**src/rtl/arb_pkg.sv**
```systemverilog
// ----------------------------------------------------------------
// arb_pkg : shared types, defaults and helpers for the RR arbiter
// Rev 1.0
// ----------------------------------------------------------------
`default_nettype none

package arb_pkg;

  typedef enum logic {
    IDLE  = 1'b0,
    GRANT = 1'b1
  } state_t;

  localparam int N_DEF        = 4;
  localparam int IDX_W_DEF    = 2;
  localparam int MAX_HOLD_DEF = 8;
  localparam int CNT_W_DEF    = 3;
  localparam int OH_MAX_W     = 32;

  // OR of set-bit positions; exact for a one-hot or all-zero vector.
  function automatic int unsigned onehot_to_idx(input logic [OH_MAX_W-1:0] oh);
    int unsigned idx;
    idx = 0;
    for (int i = 0; i < OH_MAX_W; i++) begin
      if (oh[i]) idx |= int'(i);
    end
    return idx;
  endfunction

endpackage

`default_nettype wire

```
**src/rtl/rr_mask_encoder.sv**
```systemverilog
// ----------------------------------------------------------------
// rr_mask_encoder : circular priority encoder starting at ptr
// Rev 1.0
// ----------------------------------------------------------------
`default_nettype none

module rr_mask_encoder #(
  parameter int N     = 4,
  parameter int IDX_W = 2
) (
  input  logic [N-1:0]     req,
  input  logic [IDX_W-1:0] ptr,
  output logic             found,
  output logic [IDX_W-1:0] idx
);

  logic [IDX_W-1:0] cand;

  // Walk from farthest to nearest so the nearest set bit is written last.
  always_comb begin
    found = 1'b0;
    idx   = '0;
    cand  = '0;
    for (int i = N - 1; i >= 0; i--) begin
      cand = ptr + IDX_W'(i);
      if (req[cand]) begin
        found = 1'b1;
        idx   = cand;
      end
    end
  end

endmodule

`default_nettype wire

```
**src/rtl/rr_priority_arbiter.sv**
```systemverilog
// ----------------------------------------------------------------
// rr_priority_arbiter : N-way round-robin arbiter with hold timeout
// Rev 1.0
// ----------------------------------------------------------------
`default_nettype none

module rr_priority_arbiter
  import arb_pkg::*;
#(
  parameter int N        = N_DEF,
  parameter int IDX_W    = IDX_W_DEF,
  parameter int MAX_HOLD = MAX_HOLD_DEF,
  parameter int CNT_W    = CNT_W_DEF
) (
  input  logic             clk,
  input  logic             rst_n,
  input  logic [N-1:0]     req,
  output logic [N-1:0]     grant,
  output logic [IDX_W-1:0] grant_idx,
  output logic             grant_valid,
  output logic             timeout
);

  state_t           state_q, state_d;
  logic [IDX_W-1:0] ptr_q, ptr_d;
  logic [CNT_W-1:0] hold_cnt_q, hold_cnt_d;
  logic [N-1:0]     grant_q, grant_d;
  logic [IDX_W-1:0] grant_idx_q, grant_idx_d;
  logic             grant_valid_q, grant_valid_d;
  logic             timeout_q, timeout_d;

  logic [IDX_W-1:0] next_ptr;
  logic [IDX_W-1:0] scan_ptr;
  logic             found;
  logic [IDX_W-1:0] win_idx;
  logic             hold_last;
  logic             releasing;

  assign next_ptr  = grant_idx_q + IDX_W'(1);
  // Only the release edge in GRANT uses the rotated start point.
  assign scan_ptr  = (state_q == GRANT) ? next_ptr : ptr_q;
  assign hold_last = (hold_cnt_q == CNT_W'(MAX_HOLD - 1));
  assign releasing = !req[grant_idx_q] || hold_last;

  rr_mask_encoder #(
    .N     (N),
    .IDX_W (IDX_W)
  ) u_enc (
    .req   (req),
    .ptr   (scan_ptr),
    .found (found),
    .idx   (win_idx)
  );

  always_comb begin
    state_d    = state_q;
    ptr_d      = ptr_q;
    hold_cnt_d = hold_cnt_q;
    grant_d    = grant_q;
    timeout_d  = 1'b0;
    case (state_q)
      IDLE: begin
        if (found) begin
          state_d    = GRANT;
          grant_d    = N'(1) << win_idx;
          hold_cnt_d = '0;
        end
      end
      GRANT: begin
        if (releasing) begin
          ptr_d      = next_ptr;
          timeout_d  = hold_last && req[grant_idx_q];
          hold_cnt_d = '0;
          if (found) begin
            grant_d = N'(1) << win_idx;
          end else begin
            state_d = IDLE;
            grant_d = '0;
          end
        end else begin
          hold_cnt_d = hold_cnt_q + CNT_W'(1);
        end
      end
      default: begin
        state_d = IDLE;
        grant_d = '0;
      end
    endcase
    grant_idx_d   = IDX_W'(onehot_to_idx(OH_MAX_W'(grant_d)));
    grant_valid_d = |grant_d;
  end

  always_ff @(posedge clk or negedge rst_n) begin
    if (!rst_n) begin
      state_q       <= IDLE;
      ptr_q         <= '0;
      hold_cnt_q    <= '0;
      grant_q       <= '0;
      grant_idx_q   <= '0;
      grant_valid_q <= 1'b0;
      timeout_q     <= 1'b0;
    end else begin
      state_q       <= state_d;
      ptr_q         <= ptr_d;
      hold_cnt_q    <= hold_cnt_d;
      grant_q       <= grant_d;
      grant_idx_q   <= grant_idx_d;
      grant_valid_q <= grant_valid_d;
      timeout_q     <= timeout_d;
    end
  end

  assign grant       = grant_q;
  assign grant_idx   = grant_idx_q;
  assign grant_valid = grant_valid_q;
  assign timeout     = timeout_q;

endmodule

`default_nettype wire

```
**config.mk**
```make
export PLATFORM = asap7
export DESIGN_NAME = rr_priority_arbiter
export DESIGN_NICKNAME = d
export VERILOG_FILES = /design/src/rtl/arb_pkg.sv /design/src/rtl/rr_mask_encoder.sv /design/src/rtl/rr_priority_arbiter.sv
export SDC_FILE = /design/constraint.sdc
export NUM_CORES = 1
export LEC_CHECK = 0
export ABC_AREA = 1
export CELL_PAD_IN_SITES_DETAIL_PLACEMENT = 1
export CELL_PAD_IN_SITES_GLOBAL_PLACEMENT = 2
export CORE_ASPECT_RATIO = 1.25
export CORE_MARGIN = 0.75
export CORE_UTILIZATION = 40
export CORNER = TC
export DETAILED_ROUTE_END_ITERATION = 10
export DONT_BUFFER_PORTS = 1
export PLACE_DENSITY_LB_ADDON = 0.3
export SKIP_LAST_GASP = 1
export SLEW_MARGIN = 30
export SYNTH_ARGS = -nofsm -noshare
export SYNTH_HDL_FRONTEND = slang
export SYNTH_SLANG_ARGS = --single-unit
```
**constraint.sdc**
```tcl
# times in ps, capacitances in fF
create_clock -name clk -period 500 [get_ports clk]
set_clock_uncertainty 5 [all_clocks]
set_input_delay 0 -clock clk [delete_from_list [all_inputs] [get_ports clk]]
set_output_delay 0 -clock clk [all_outputs]
set_load 0.5 [all_outputs]
```
# After elaboration in Yosys (flattened, before gate mapping)
# Index checks and enable logic that the tools add are counted.
# word_totals
reg_bits	14
latchBits	0
ramBits	0
mem_bits_ro	0
input_bits	6
memories	0
# op_classes
add_sub_neg	5
mul	0
div_mod_pow	0
n_lt_le_gt_ge	5
n_eq_ne	2
shifts	1
mux	34
bitwise_logic	1
n_reduce_logical	5
# ops
cell	n
< comparator 2 x 3 -> 1 bit (second input constant)	5
two-way mux 1 bit	14
two-way mux 2 bit	7
two-way mux 4 bit	3
binary-select mux 1 bit (select 2 bit)	5
case mux 4 bit (2 select lines)	1
two-way mux 3 bit	2
case mux 3 bit (2 select lines)	1
adder 2 x 1 -> 2 bit (second input constant)	2
adder 2 bit (second input constant)	2
OR reduction 4 bit	1
left shift 1 x 2 -> 4 bit (first input constant)	1
adder 3 x 1 -> 3 bit (second input constant)	1
equality test 3 bit (second input constant)	1
!= test 2 bit (second input constant)	1
case mux 1 bit (2 select lines)	1
AND reduction 2 bit	1
logical AND 1 bit	1
logical NOT 1 bit	1
logical OR 1 bit	1
inverter 1 bit	1

# Longest topological paths before layout
# Gate-level depths: netlist of the first run.
# depth
depth_word	16
ltp_mapped	13
ltp_nobuf	12

# Hierarchy
# From an unflattened synthesis of the first run, not the netlist that was laid out.
# hier_totals
cells_unflattened	141
hier_area_um2	18.006
# by_module_without_submodules
mod	instances	cells_each	area_per_inst_um2
rr_priority_arbiter	1	97	13.501
rr_mask_encoder	1	44	4.505

# Least setup slack after synthesis of the first run
# OpenSTA, ideal clock, no wires.
# synth_timing
kind	reg2reg
start	reg grant_idx_q[0] (netlist: grant_idx[0])
end	reg grant_valid_q (netlist: grant_valid)
setup_time_ps	21.2
t_arrival_ps	310.2
required_ps	473.8
path_slack_ps	163.6
stages_incl_launch_ff	12
path_cell_list	DFFASRHQNx1 -> BUFx6f -> XOR2x1 -> OAI21x1 -> NOR2x1 -> OAI21x1 -> INVx1 -> OA21x2 -> OR2x2 -> OAI21x1 -> NOR2x2 -> NAND2x2
# synth_via
elab_chain_cells	14
word_cells_on_any_way	31
cone_classes	add/sub: 4; shift: 1; mux: 23; reduce/logical: 3
# synth_lines
item	line_no	text
start, declared	rr_priority_arbiter.sv:28	logic [IDX_W-1:0] grant_idx_q, grant_idx_d;
start signal, assigned	rr_priority_arbiter.sv:107	grant_idx_q <= grant_idx_d;
adder 2 x 1 -> 2 bit	rr_priority_arbiter.sv:39	assign next_ptr = grant_idx_q + IDX_W'(1);
two-way mux 2 bit	rr_priority_arbiter.sv:41	assign scan_ptr = (state_q == GRANT) ? next_ptr : ptr_q;
adder 2 bit	rr_mask_encoder.sv:25	cand = ptr + IDX_W'(i);
binary-select mux 1 bit (select 2 bit)	rr_mask_encoder.sv:26	if (req[cand]) begin
two-way mux 1 bit (implied by the code)	rr_mask_encoder.sv:26	
two-way mux 2 bit (4 in a row)	rr_mask_encoder.sv:26	
left shift 1 x 2 -> 4 bit	rr_priority_arbiter.sv:65, rr_priority_arbiter.sv:75	
two-way mux 4 bit	rr_priority_arbiter.sv:74	if (found) begin
two-way mux 4 bit	rr_priority_arbiter.sv:70	if (releasing) begin
case mux 4 bit (2 select lines) (*)	rr_priority_arbiter.sv:61	case (state_q)
via grant_d[3]	rr_priority_arbiter.sv:27	logic [N-1:0] grant_q, grant_d;
OR reduction 4 bit (*)	rr_priority_arbiter.sv:90	grant_valid_d = |grant_d;
via grant_valid_d	rr_priority_arbiter.sv:29	logic grant_valid_q, grant_valid_d;
end signal, assigned	rr_priority_arbiter.sv:108	grant_valid_q <= grant_valid_d;
end, declared	rr_priority_arbiter.sv:29	
# The timed path passes the listed nets; every way through them passes the cells marked *. The select of a mux whose other input is x is not followed.
# A chain may end at the register's enable or synchronous reset.

# Final worst setup path of the first run
# layout_timing
start	reg state_q
end	reg grant_valid_q (netlist: grant_valid)
# layout_via
elab_chain_cells	13
word_cells_on_any_way	27
cone_classes	add/sub: 3; shift: 1; mux: 21; bitwise: 1; reduce/logical: 1
# layout_lines
item	line_no	text
start, declared	rr_priority_arbiter.sv:24	state_t state_q, state_d;
start signal, assigned	rr_priority_arbiter.sv:103	state_q <= state_d;
two-way mux 2 bit	rr_priority_arbiter.sv:41	
adder 2 bit	rr_mask_encoder.sv:25	
binary-select mux 1 bit (select 2 bit)	rr_mask_encoder.sv:26	
two-way mux 1 bit (implied by the code)	rr_mask_encoder.sv:26	
two-way mux 2 bit (4 in a row)	rr_mask_encoder.sv:26	
left shift 1 x 2 -> 4 bit	rr_priority_arbiter.sv:65, rr_priority_arbiter.sv:75	
two-way mux 4 bit	rr_priority_arbiter.sv:74	
two-way mux 4 bit	rr_priority_arbiter.sv:70	
case mux 4 bit (2 select lines) (*)	rr_priority_arbiter.sv:61	
via grant_d[3]	rr_priority_arbiter.sv:27	
OR reduction 4 bit (*)	rr_priority_arbiter.sv:90	
via grant_valid_d	rr_priority_arbiter.sv:29	
# Marked as above.

==> results of run 1 <==
## cell usage after synthesis (all sizes together)
cell and n:
BUF 3, NAND3 1, AND4 1, AOI21 8
NOR2 17, XNOR2 1, AO21 7, OR2 3
AND2 7, OA21 4, XOR2 1, TIEHI 1
OAI21 18, NAND2 22, AO32 1, DFFASRHQN 14
INV 30
## final timing paths
check                           startpoint             to  cells after the start
max in group asynchronous            rst_n    grant_valid                      4
worst min register to register    grant[0]       grant[0]                      3
min in group asynchronous            rst_n  hold_cnt_q[1]                      4
worst max-delay path               state_q    grant_valid                     10
worst max register to register     state_q    grant_valid                     10
worst min-delay path                req[3]        timeout                      4
## placed cells by master (no fill, tap or decap)
cell type                count
INVx1_ASAP7_75t_R           26
NAND2x1_ASAP7_75t_R         21
OAI21x1_ASAP7_75t_R         18
DFFASRHQNx1_ASAP7_75t_R     14
TIEHIx1_ASAP7_75t_R         14
NOR2x1_ASAP7_75t_R          13
BUFx2_ASAP7_75t_R            9
AOI21x1_ASAP7_75t_R          8
AO21x1_ASAP7_75t_R           7
AND2x2_ASAP7_75t_R           6
NOR2x2_ASAP7_75t_R           4
INVx2_ASAP7_75t_R            4
OA21x2_ASAP7_75t_R           4
OR2x2_ASAP7_75t_R            3
AND4x1_ASAP7_75t_R           1
XOR2x1_ASAP7_75t_R           1
AND2x4_ASAP7_75t_R           1
XNOR2x2_ASAP7_75t_R          1
NAND3x1_ASAP7_75t_R          1
NAND2x2_ASAP7_75t_R          1
AO32x1_ASAP7_75t_R           1
## where the power goes
part,total [uW],switching (uW),leakage (uW),internal (uW)
clock network,15.9,9.67,0.000205,6.23
logic,199,124,0.00892,75.7
registers,63.4,14.5,0.00233,49.0
## timing repair
action / CTS / global route
hold buffers: 6 / 0
setup buffers: 0 / 0
hold endpoints to repair: 15 / 0
## worst max-delay path, delay by kind of cell, from the launching register on
family           cells  cell delay [ps]
AO/OA/AOI/OAI        3               83
AND/OR/NAND/NOR      7              183
flip-flops           1              103
## flip-flops by register name, indices dropped and copies added, names as in the netlist
register and count:
grant_valid 1, ptr_q 2, grant_idx 2, hold_cnt_q 3, timeout 1, state_q 1, grant 4
## layer usage
metal | GRT usage, % | routed length, um | vias to the layer above
M1 | - | - | 448
M2 | 12.3 | 98 | 595
M6 | 0 | 0 | 0
M7 | 0 | 0 | -
M3 | 14.5 | 157 | 31
M5 | 2.05 | 5 | 0
M4 | 1.85 | 15 | 4
## logic make-up (layout without fill, tap and decap cells)
family | count (synthesis) | after routing | share of synthesized area, %
DFF | 14 | 14 | 32.1
other | 1 | 14 | 0.265
buffers and inverters | 33 | 39 | 10.8
AOI/OAI and AO/OA | 38 | 38 | 25.2
and+or+nand+nor | 51 | 51 | 29.6
xor gates and xnor gates | 2 | 2 | 2.03
## cell type report
type	instances	area, sq um
inverter	30	1.37
multi-input combinational	91	9.40
sequential	14	5.31
tie	14	0.612
fill	303	21.3
tap	52	1.52
clock buffer	3	0.219
timing repair buffer	6	0.437
## through the flow
step | setup slack, ps | total power [uW] | instances
after floorplan | 164 | 251 | 152
after global placement | 111 | 262 | 201
after detailed placement | 106 | 265 | 201
after CTS | 103 | 282 | 210
after global routing | 84.5 | 295 | 210
final | 105 | 279 | 210
==> impl_metrics.py, run 1 <==
metrics = {
    "sta": {
        "tns_ps": 0,
        "timing_worst_slew_pin_value_ps": 109,
        "drv_slew": 0,
        "fin_worst_hold_slack_ps": 2.63,
        "finalHoldViolations": 0,
        "maximum_clock_frequency_ghz": 2.53,
        "grt_setup_unrepaired": "false",
        "setup_viol_count_final": 0,
        "final_worst_path_period_share_pct": 79.0,
        "max-slew-margin-rel_pct": 66.0,
        "final_period_minus_worst_setup_slack_ps": 395,
    },
    "power_and_ir_drop": {
        "power.ir.vdd_worst_uv": 3740,
        "leakage_power_of_the_design_uw": 0.0114,
        "power_density_nw_per_um2": 14800,
    },
    "status": {
        "status": "finished clean",
    },
    "routing": {
        "detailedRoute.firstPassIterationCount": 2,
        "totalWireLength_um": 277,
        "first_iter_violations": 1,
        "wire_per_inst_um": 1.32,
        "drt.antenna.violating_nets": 0,
        "number_of_vias_per_cell_after_detailed_routing": 5.13,
        "vias": 1078,
        "post_detailed_route_drc_marker_count": 0,
    },
    "worst_setup_path": {
        "cp_max_fo": 10,
        "path_type_of_the_worst_setup_path": "flip-flop to flip-flop",
        "cp_data_required_time_ps": 519,
        "most_used_cell_cp": "OAI21x1_ASAP7_75t_R",
        "timing.critical_path.slowest_cell_delay_ps": 103,
        "timing.critical_path.cells": "NAND2x1 -> OAI21x1 -> NOR2x1 -> OAI21x1 -> NAND2x1 -> NOR2x1 -> OR2x2 -> OAI21x1 -> NOR2x2 -> NAND2x2",
        "worst_setup_path_start_kind": "flip-flop",
        "endpoint_kind": "flip-flop",
        "critical_path_arrival_ps": 414,
        "crit_path_slowest_cell": "DFFASRHQNx1_ASAP7_75t_R",
        "regToRegSetupSlack_ps": 105,
    },
    "yosys": {
        "synth.top_cells.by_area": "DFFASRHQNx1_ASAP7_75t_R, OAI21x1_ASAP7_75t_R, NAND2x1_ASAP7_75t_R",
        "synth-seq-cells": 14,
        "ys_seq_area_share_pct": 32.1,
        "biggest_area_consumer_among_synthesized_cells": "DFFASRHQNx1_ASAP7_75t_R",
        "warnings_synthesis": 1,
        "yosys.cell_types.count": 22,
        "synth_area_sq_um": 16.5,
        "netlist.area_leader.share_pct": 32.1,
        "post_synth_inst_count": 139,
        "synthesis.area_per_instance_sq_um": 0.119,
    },
    "floorplan": {
        "initial_utilization_pct": 41.1,
        "core_footprint_sq_um": 40.2,
        "placementRows": 26,
        "io-pin-count": 14,
        "design.die.area_sq_um": 63.0,
        "die_width_um": 7.25,
        "dieHeight_um": 8.69,
    },
    "grt": {
        "grt_overflow_total": 0,
        "largest_net_degree_at_the_start_of_global_routing": 15,
        "grtUsageTotal_pct": 6.41,
        "grt_pass1_wl_um": 502,
        "number_of_global_route_vias_before_repair": 1142,
    },
    "job": {
        "timing.max_cap.violations": 0,
    },
    "cts": {
        "insertion_delay_ps": 41,
        "cts_tree": "built",
        "cts_inserted_buffers": 3,
        "clockRootBuffer": "BUFx2_ASAP7_75t_R",
        "clk_path_buf_depth": 2,
        "sinks_on_the_clock_net": 14,
        "cts.repair.resized": 0,
        "htree_num_levels": 1,
        "clkTransAtPathRegs_ps": 24,
    },
    "layout": {
        "final_cell_area_sq_um": 18.9,
        "flow.area_growth_from_synthesis_pct": 14.1,
        "diodes": 0,
        "final_core_utilization_pct": 47.0,
        "drive_gt1_share_pct": 20.9,
        "nets": 166,
    },
    "place": {
        "place.gp.congestion": 0.466,
        "dpl_cell_area_sq_um": 18.2,
        "numPortBuffers": 0,
        "dp.final_hpwl_um": 241,
    },
    "worst_hold_path": {
        "hold_class": "input port to flip-flop",
    },
}
No activity file was read; power rests on OpenSTA's default activity.
==> run 2: changes to the inputs <==
--- a/config.mk
+++ b/config.mk
@@ -10,7 +10,7 @@
 export CELL_PAD_IN_SITES_GLOBAL_PLACEMENT = 2
 export CORE_ASPECT_RATIO = 1.25
 export CORE_MARGIN = 0.75
-export CORE_UTILIZATION = 40
+export CORE_UTILIZATION = 36
 export CORNER = TC
 export DETAILED_ROUTE_END_ITERATION = 10
 export DONT_BUFFER_PORTS = 1
==> constraint.sdc (replaced) <==
# times in ps, capacitances in fF
create_clock -name clk -period 360 [get_ports clk]
set_clock_uncertainty 5 [all_clocks]
set_input_delay 0 -clock clk [delete_from_list [all_inputs] [get_ports clk]]
set_output_delay 0 -clock clk [all_outputs]
set_load 0.5 [all_outputs]
==> impl_metrics.py, run 2 (synthesized netlist as in run 1, its figures left out) <==
metrics = {
    "floorplan": {
        "placementRows": 27,
        "design.die.area_sq_um": 68.6,
        "initial_utilization_pct": 37.5,
        "core_footprint_sq_um": 44.1,
        "io-pin-count": 14,
        "dieHeight_um": 9.08,
        "die_width_um": 7.56,
    },
    "sta": {
        "grt_setup_unrepaired": "true",
        "maximum_clock_frequency_ghz": 2.84,
        "drv_slew": 0,
        "timing_worst_slew_pin_value_ps": 61.5,
        "tns_ps": 0,
        "finalHoldViolations": 0,
        "final_period_minus_worst_setup_slack_ps": 353,
        "final_worst_path_period_share_pct": 97.9,
        "setup_viol_count_final": 0,
        "max-slew-margin-rel_pct": 80.8,
    },
    "place": {
        "dp.final_hpwl_um": 255,
        "dpl_cell_area_sq_um": 18.9,
        "place.gp.congestion": 0.482,
        "numPortBuffers": 0,
    },
    "layout": {
        "area_of_the_multi_input_gates_sq_um": 9.58,
        "diodes": 0,
        "mostFrequentLayoutCells": "INVx1_ASAP7_75t_R, BUFx3_ASAP7_75t_R, NAND2x1_ASAP7_75t_R",
        "nets": 190,
        "filler_cell_count": 332,
        "drive_gt1_share_pct": 33.0,
        "largest_reg_flops": 4,
        "final_cell_area_sq_um": 21.4,
        "sequential_cell_area_sq_um": 5.31,
        "layout.cells.most_common": "INVx1_ASAP7_75t_R",
        "flow.area_growth_from_synthesis_pct": 29.3,
    },
    "worst_setup_path": {
        "path_type_of_the_worst_setup_path": "flip-flop to flip-flop",
        "regToRegSetupSlack_ps": 7,
        "path_depth": 12,
        "regToRegEndpoint": "grant_valid",
        "timing.critical_path.cells": "BUFx3 -> XOR2x1 -> OAI21x1 -> BUFx3 -> AOI21x1 -> AOI21x1 -> OAI21x1 -> NOR2x1 -> OAI21x1 -> OAI21x1 -> NOR2x2 -> NAND2x2",
        "cp_top_family": "compound AO/OA/AOI/OAI gates",
        "rr_worst_depth": 12,
        "most_used_cell_cp": "OAI21x1_ASAP7_75t_R",
        "cp_max_fo": 4,
        "worst_setup_path_start_kind": "flip-flop",
        "crit-reg2reg-launch": "grant_idx[0]",
        "crit_buf_inv": 2,
        "endpoint_kind": "flip-flop",
        "cp_data_required_time_ps": 378,
        "crit_path_slowest_cell": "DFFASRHQNx1_ASAP7_75t_R",
        "critical_path_arrival_ps": 371,
        "timing.critical_path.slowest_cell_delay_ps": 69,
    },
    "power_and_ir_drop": {
        "power_density_nw_per_um2": 20800,
        "leakage_power_of_the_design_uw": 0.0153,
        "power.ir.vdd_worst_uv": 2540,
    },
    "worst_hold_path": {
        "hp-start": "req[3]",
        "hold_depth": 4,
        "hold_class": "input port to flip-flop",
        "holdPathEnd": "timeout",
    },
    "routing": {
        "post_detailed_route_drc_marker_count": 0,
        "m4_length_um": 14,
        "wire_per_inst_um": 1.38,
        "first_iter_violations": 4,
        "drt.antenna.violating_nets": 0,
        "route.layer.m2.wl_um": 115,
        "totalWireLength_um": 325,
        "m3RoutedLength_um": 188,
        "number_of_vias_per_cell_after_detailed_routing": 5.03,
        "vias": 1187,
        "detailedRoute.firstPassIterationCount": 2,
        "routed.top_layer": "M5",
    },
    "cts": {
        "insertion_delay_ps": 41,
        "sinks_on_the_clock_net": 14,
        "cts_tree": "built",
        "clkTransAtPathRegs_ps": 24,
        "cts_inserted_buffers": 3,
        "clockRootBuffer": "BUFx2_ASAP7_75t_R",
        "htree_num_levels": 1,
        "clk_path_buf_depth": 2,
    },
    "grt": {
        "grt_overflow_total": 0,
        "number_of_global_route_vias_before_repair": 1147,
        "grt_pass1_wl_um": 503,
        "grtUsageTotal_pct": 5.97,
        "largest_net_degree_at_the_start_of_global_routing": 15,
    },
    "job": {
        "timing.max_cap.violations": 0,
    },
    "status": {
        "status": "finished clean",
    },
}
run 2: how the worst max path moves through the flow:
stage,startpoint,endpoint,slack (ps)
global route,grant_idx[0],grant_valid,-8
CTS,state_q,grant_valid,0.7
detailed placement,grant_idx[0],grant_valid,-0.09
global placement,state_q,grant_valid,5
floorplan,grant_idx[0],grant_valid,24
finish,grant_idx[0],grant_valid,7
run 2: stage by stage:
stage	instances	hold slack (ps)	power, uW	utilization (%)	setup slack [ps]
3_3_place_gp	209	-25.9	380	42.8	4.67
2_1_floorplan	152	-26.2	348	-	23.6
5_1_grt	236	3.65	469	48.5	-8.22
3_5_place_dp	209	-25.8	383	42.8	-0.0938
6_report	236	2.96	445	48.5	7.49
4_1_cts	218	2.27	407	44.2	0.686
run 2: final cells by class:
class                   instances  area share, %
repair buffers                 30           12.7
clock buffers                   3           1.02
well taps                      54           7.37
multi-input cells              91           44.8
tie cells                      14           2.86
inverters                      30           6.41
flip-flops and latches         14           24.8
run 2: timing repair:
item,in CTS,in global routing
hold endpoints to repair,15,0
hold buffers,6,0
setup buffers,0,18
gates resized for setup,0,7
pin swaps,1,20
endpoints found under the setup margin,1,3
gates cloned,0,0
run 2: power by group:
group	switching (uW)	internal, uW
Clock	13.2	8.64
Sequential	16.6	68.0
Combinational	192	147
Total	222	223
run 2: layer usage:
metal	vias up	global-route usage, %
M7	-	0
M6	0	0
M5	0	2.23
M4	6	1.03
M3	32	14.6
M2	653	10.8
M1	496	-
run 2: tightest hold or removal path, delay by kind of cell:
kind            cells  cell delay (ps)
compound gates      2               41
simple gates        2               24
==> run 3: changes to the inputs <==
--- a/config.mk
+++ b/config.mk
@@ -10,8 +10,9 @@
 export CELL_PAD_IN_SITES_GLOBAL_PLACEMENT = 2
 export CORE_ASPECT_RATIO = 1.25
 export CORE_MARGIN = 0.75
-export CORE_UTILIZATION = 36
+export CORE_UTILIZATION = 37
 export CORNER = TC
+export CTS_BUF_LIST = BUFx4_ASAP7_75t_R
 export DETAILED_ROUTE_END_ITERATION = 10
 export DONT_BUFFER_PORTS = 1
 export PLACE_DENSITY_LB_ADDON = 0.3
==> impl_metrics.py, run 3 (synthesized netlist as in run 1, its figures left out) <==
metrics = {
    "status": {
        "status": "finished clean",
    },
    "cts": {
        "insertion_delay_ps": 49,
        "clkTransAtPathRegs_ps": 19,
        "htree_num_levels": 1,
        "sinks_on_the_clock_net": 14,
        "cts_tree": "built",
        "clk_path_buf_depth": 2,
        "cts_inserted_buffers": 3,
        "clockRootBuffer": "BUFx4_ASAP7_75t_R",
    },
    "routing": {
        "wire_per_inst_um": 1.34,
        "vias": 1156,
        "detailedRoute.firstPassIterationCount": 4,
        "first_iter_violations": 16,
        "post_detailed_route_drc_marker_count": 0,
        "number_of_vias_per_cell_after_detailed_routing": 4.98,
        "drt.antenna.violating_nets": 0,
        "totalWireLength_um": 312,
    },
    "floorplan": {
        "core_footprint_sq_um": 43.3,
        "initial_utilization_pct": 38.2,
        "design.die.area_sq_um": 67.1,
        "io-pin-count": 14,
        "dieHeight_um": 8.97,
        "die_width_um": 7.48,
        "placementRows": 27,
    },
    "power_and_ir_drop": {
        "leakage_power_of_the_design_uw": 0.0141,
        "power_density_nw_per_um2": 21000,
        "total_power_uw": 436,
        "power.ir.vdd_worst_uv": 2650,
    },
    "worst_setup_path": {
        "endpoint_kind": "flip-flop",
        "cp_max_fo": 4,
        "worst_setup_path_start_kind": "flip-flop",
        "critPathLaunch": "grant_idx[0]",
        "critical_path_arrival_ps": 379,
        "cp_data_required_time_ps": 387,
        "crit-reg2reg-launch": "grant_idx[0]",
        "path_type_of_the_worst_setup_path": "flip-flop to flip-flop",
    },
    "sta": {
        "timing_worst_slew_pin_value_ps": 85.7,
        "final_period_minus_worst_setup_slack_ps": 352,
        "max-slew-margin-rel_pct": 73.2,
        "setup_viol_count_final": 0,
        "drv_slew": 0,
        "finalHoldViolations": 0,
        "final_worst_path_period_share_pct": 97.9,
        "maximum_clock_frequency_ghz": 2.84,
        "grt_setup_unrepaired": "true",
    },
    "place": {
        "dp.final_hpwl_um": 260,
        "place.gp.congestion": 0.481,
        "numPortBuffers": 0,
        "placedCellCount": 209,
        "dpl_cell_area_sq_um": 18.9,
    },
    "worst_hold_path": {
        "hp-start": "req[3]",
        "hold_class": "input port to flip-flop",
    },
    "grt": {
        "grt_pass1_wl_um": 542,
        "largest_net_degree_at_the_start_of_global_routing": 15,
        "number_of_global_route_vias_before_repair": 1179,
        "grtUsageTotal_pct": 6.48,
        "grt_overflow_total": 0,
    },
    "job": {
        "timing.max_cap.violations": 0,
    },
    "layout": {
        "nets": 185,
        "flow.area_growth_from_synthesis_pct": 25.5,
        "mostFrequentLayoutCells": "INVx1_ASAP7_75t_R, NAND2x1_ASAP7_75t_R, OAI21x1_ASAP7_75t_R",
        "final-instance-count-excl-fill": 232,
        "final_cell_area_sq_um": 20.7,
        "final_core_utilization_pct": 47.9,
        "layout.cells.most_common": "INVx1_ASAP7_75t_R",
        "largest_reg_flops": 4,
        "diodes": 0,
        "drive_gt1_share_pct": 29.8,
    },
}
[run 3: cell types whose count changed in the layout (fill, tap and decap cells not counted)]
cell / previous run / this run
NAND2x1_ASAP7_75t_R: 19 / 21
BUFx3_ASAP7_75t_R: 21 / 15
NOR2x2_ASAP7_75t_R: 5 / 4
NAND2x2_ASAP7_75t_R: 3 / 1
BUFx6f_ASAP7_75t_R: 3 / 1
NOR2x1_ASAP7_75t_R: 12 / 13
INVx2_ASAP7_75t_R: 4 / 5
BUFx4_ASAP7_75t_R: 0 / 3
[run 3: routing by layer]
metal  up-vias  GRT usage [%]  wire length [um]
M1         487              -                 -
M2         624           12.2               111
M3          37           15.6               176
M4           8           1.04                16
M5           0           2.07                 7
M6           0              0                 0
M7           -              0                 0
[run 3: where the power goes]
part | total, uW | internal, uW | leakage, uW | switching [uW]
logic | 322 | 135 | 0.0113 | 187
clock network | 31.1 | 15.7 | 0.000409 | 15.3
registers | 82.6 | 68.1 | 0.00233 | 14.5
total | 436 | 219 | 0.0141 | 216
[run 3: cell type report]
type                       instances  area, sq um
timing repair buffer              25         2.11
sequential                        14         5.31
tie                               14        0.612
clock buffer                       3        0.306
multi-input combinational         91         9.40
tap                               54         1.57
fill                             327         22.6
clock inverter                     1       0.0583
inverter                          30         1.37
[run 3: worst paths after layout]
| kind | to | slack [ps] | depth (start not counted) |
|---|---|---|---|
| worst max register to register | grant_valid | 8 | 12 |
| worst min-delay path | hold_cnt_q[1] | 0.8 | 4 |
| worst max-delay path | grant_valid | 8 | 12 |
| max in group asynchronous | state_q | 321 | 5 |
| min in group asynchronous | hold_cnt_q[2] | 9 | 5 |
| worst min register to register | hold_cnt_q[1] | 71 | 2 |
[run 3: metrics by stage]
stage / setup WS (ps) / TNS, ps / hold WS, ps
floorplan: 23.6 / 0 / -26.2
global placement: 5.88 / 0 / -25.8
detailed placement: 0.653 / 0 / -25.9
CTS: 2.11 / 0 / 1.16
global route: -5.87 / -8.55 / 3.67
finish: 7.64 / 0 / 0.791
[run 3: timing repair]
action,CTS,global route
pin swaps,1,12
setup buffers,0,10
endpoints found under the setup margin,1,3
hold endpoints to repair,17,0
hold buffers,9,0
gates resized for setup,0,0
[run 3: critical path, stage by stage, from the launching register on]
cell and delay [ps]:
DFFASRHQNx1_ASAP7_75t_R 76, BUFx3_ASAP7_75t_R 30, XOR2x1_ASAP7_75t_R 28, OAI21x1_ASAP7_75t_R 21, BUFx3_ASAP7_75t_R 27, AOI21x1_ASAP7_75t_R 14, AOI21x1_ASAP7_75t_R 20, OAI21x1_ASAP7_75t_R 19
NOR2x1_ASAP7_75t_R 16, OAI21x1_ASAP7_75t_R 15, OAI21x1_ASAP7_75t_R 29, NOR2x2_ASAP7_75t_R 21, NAND2x2_ASAP7_75t_R 12
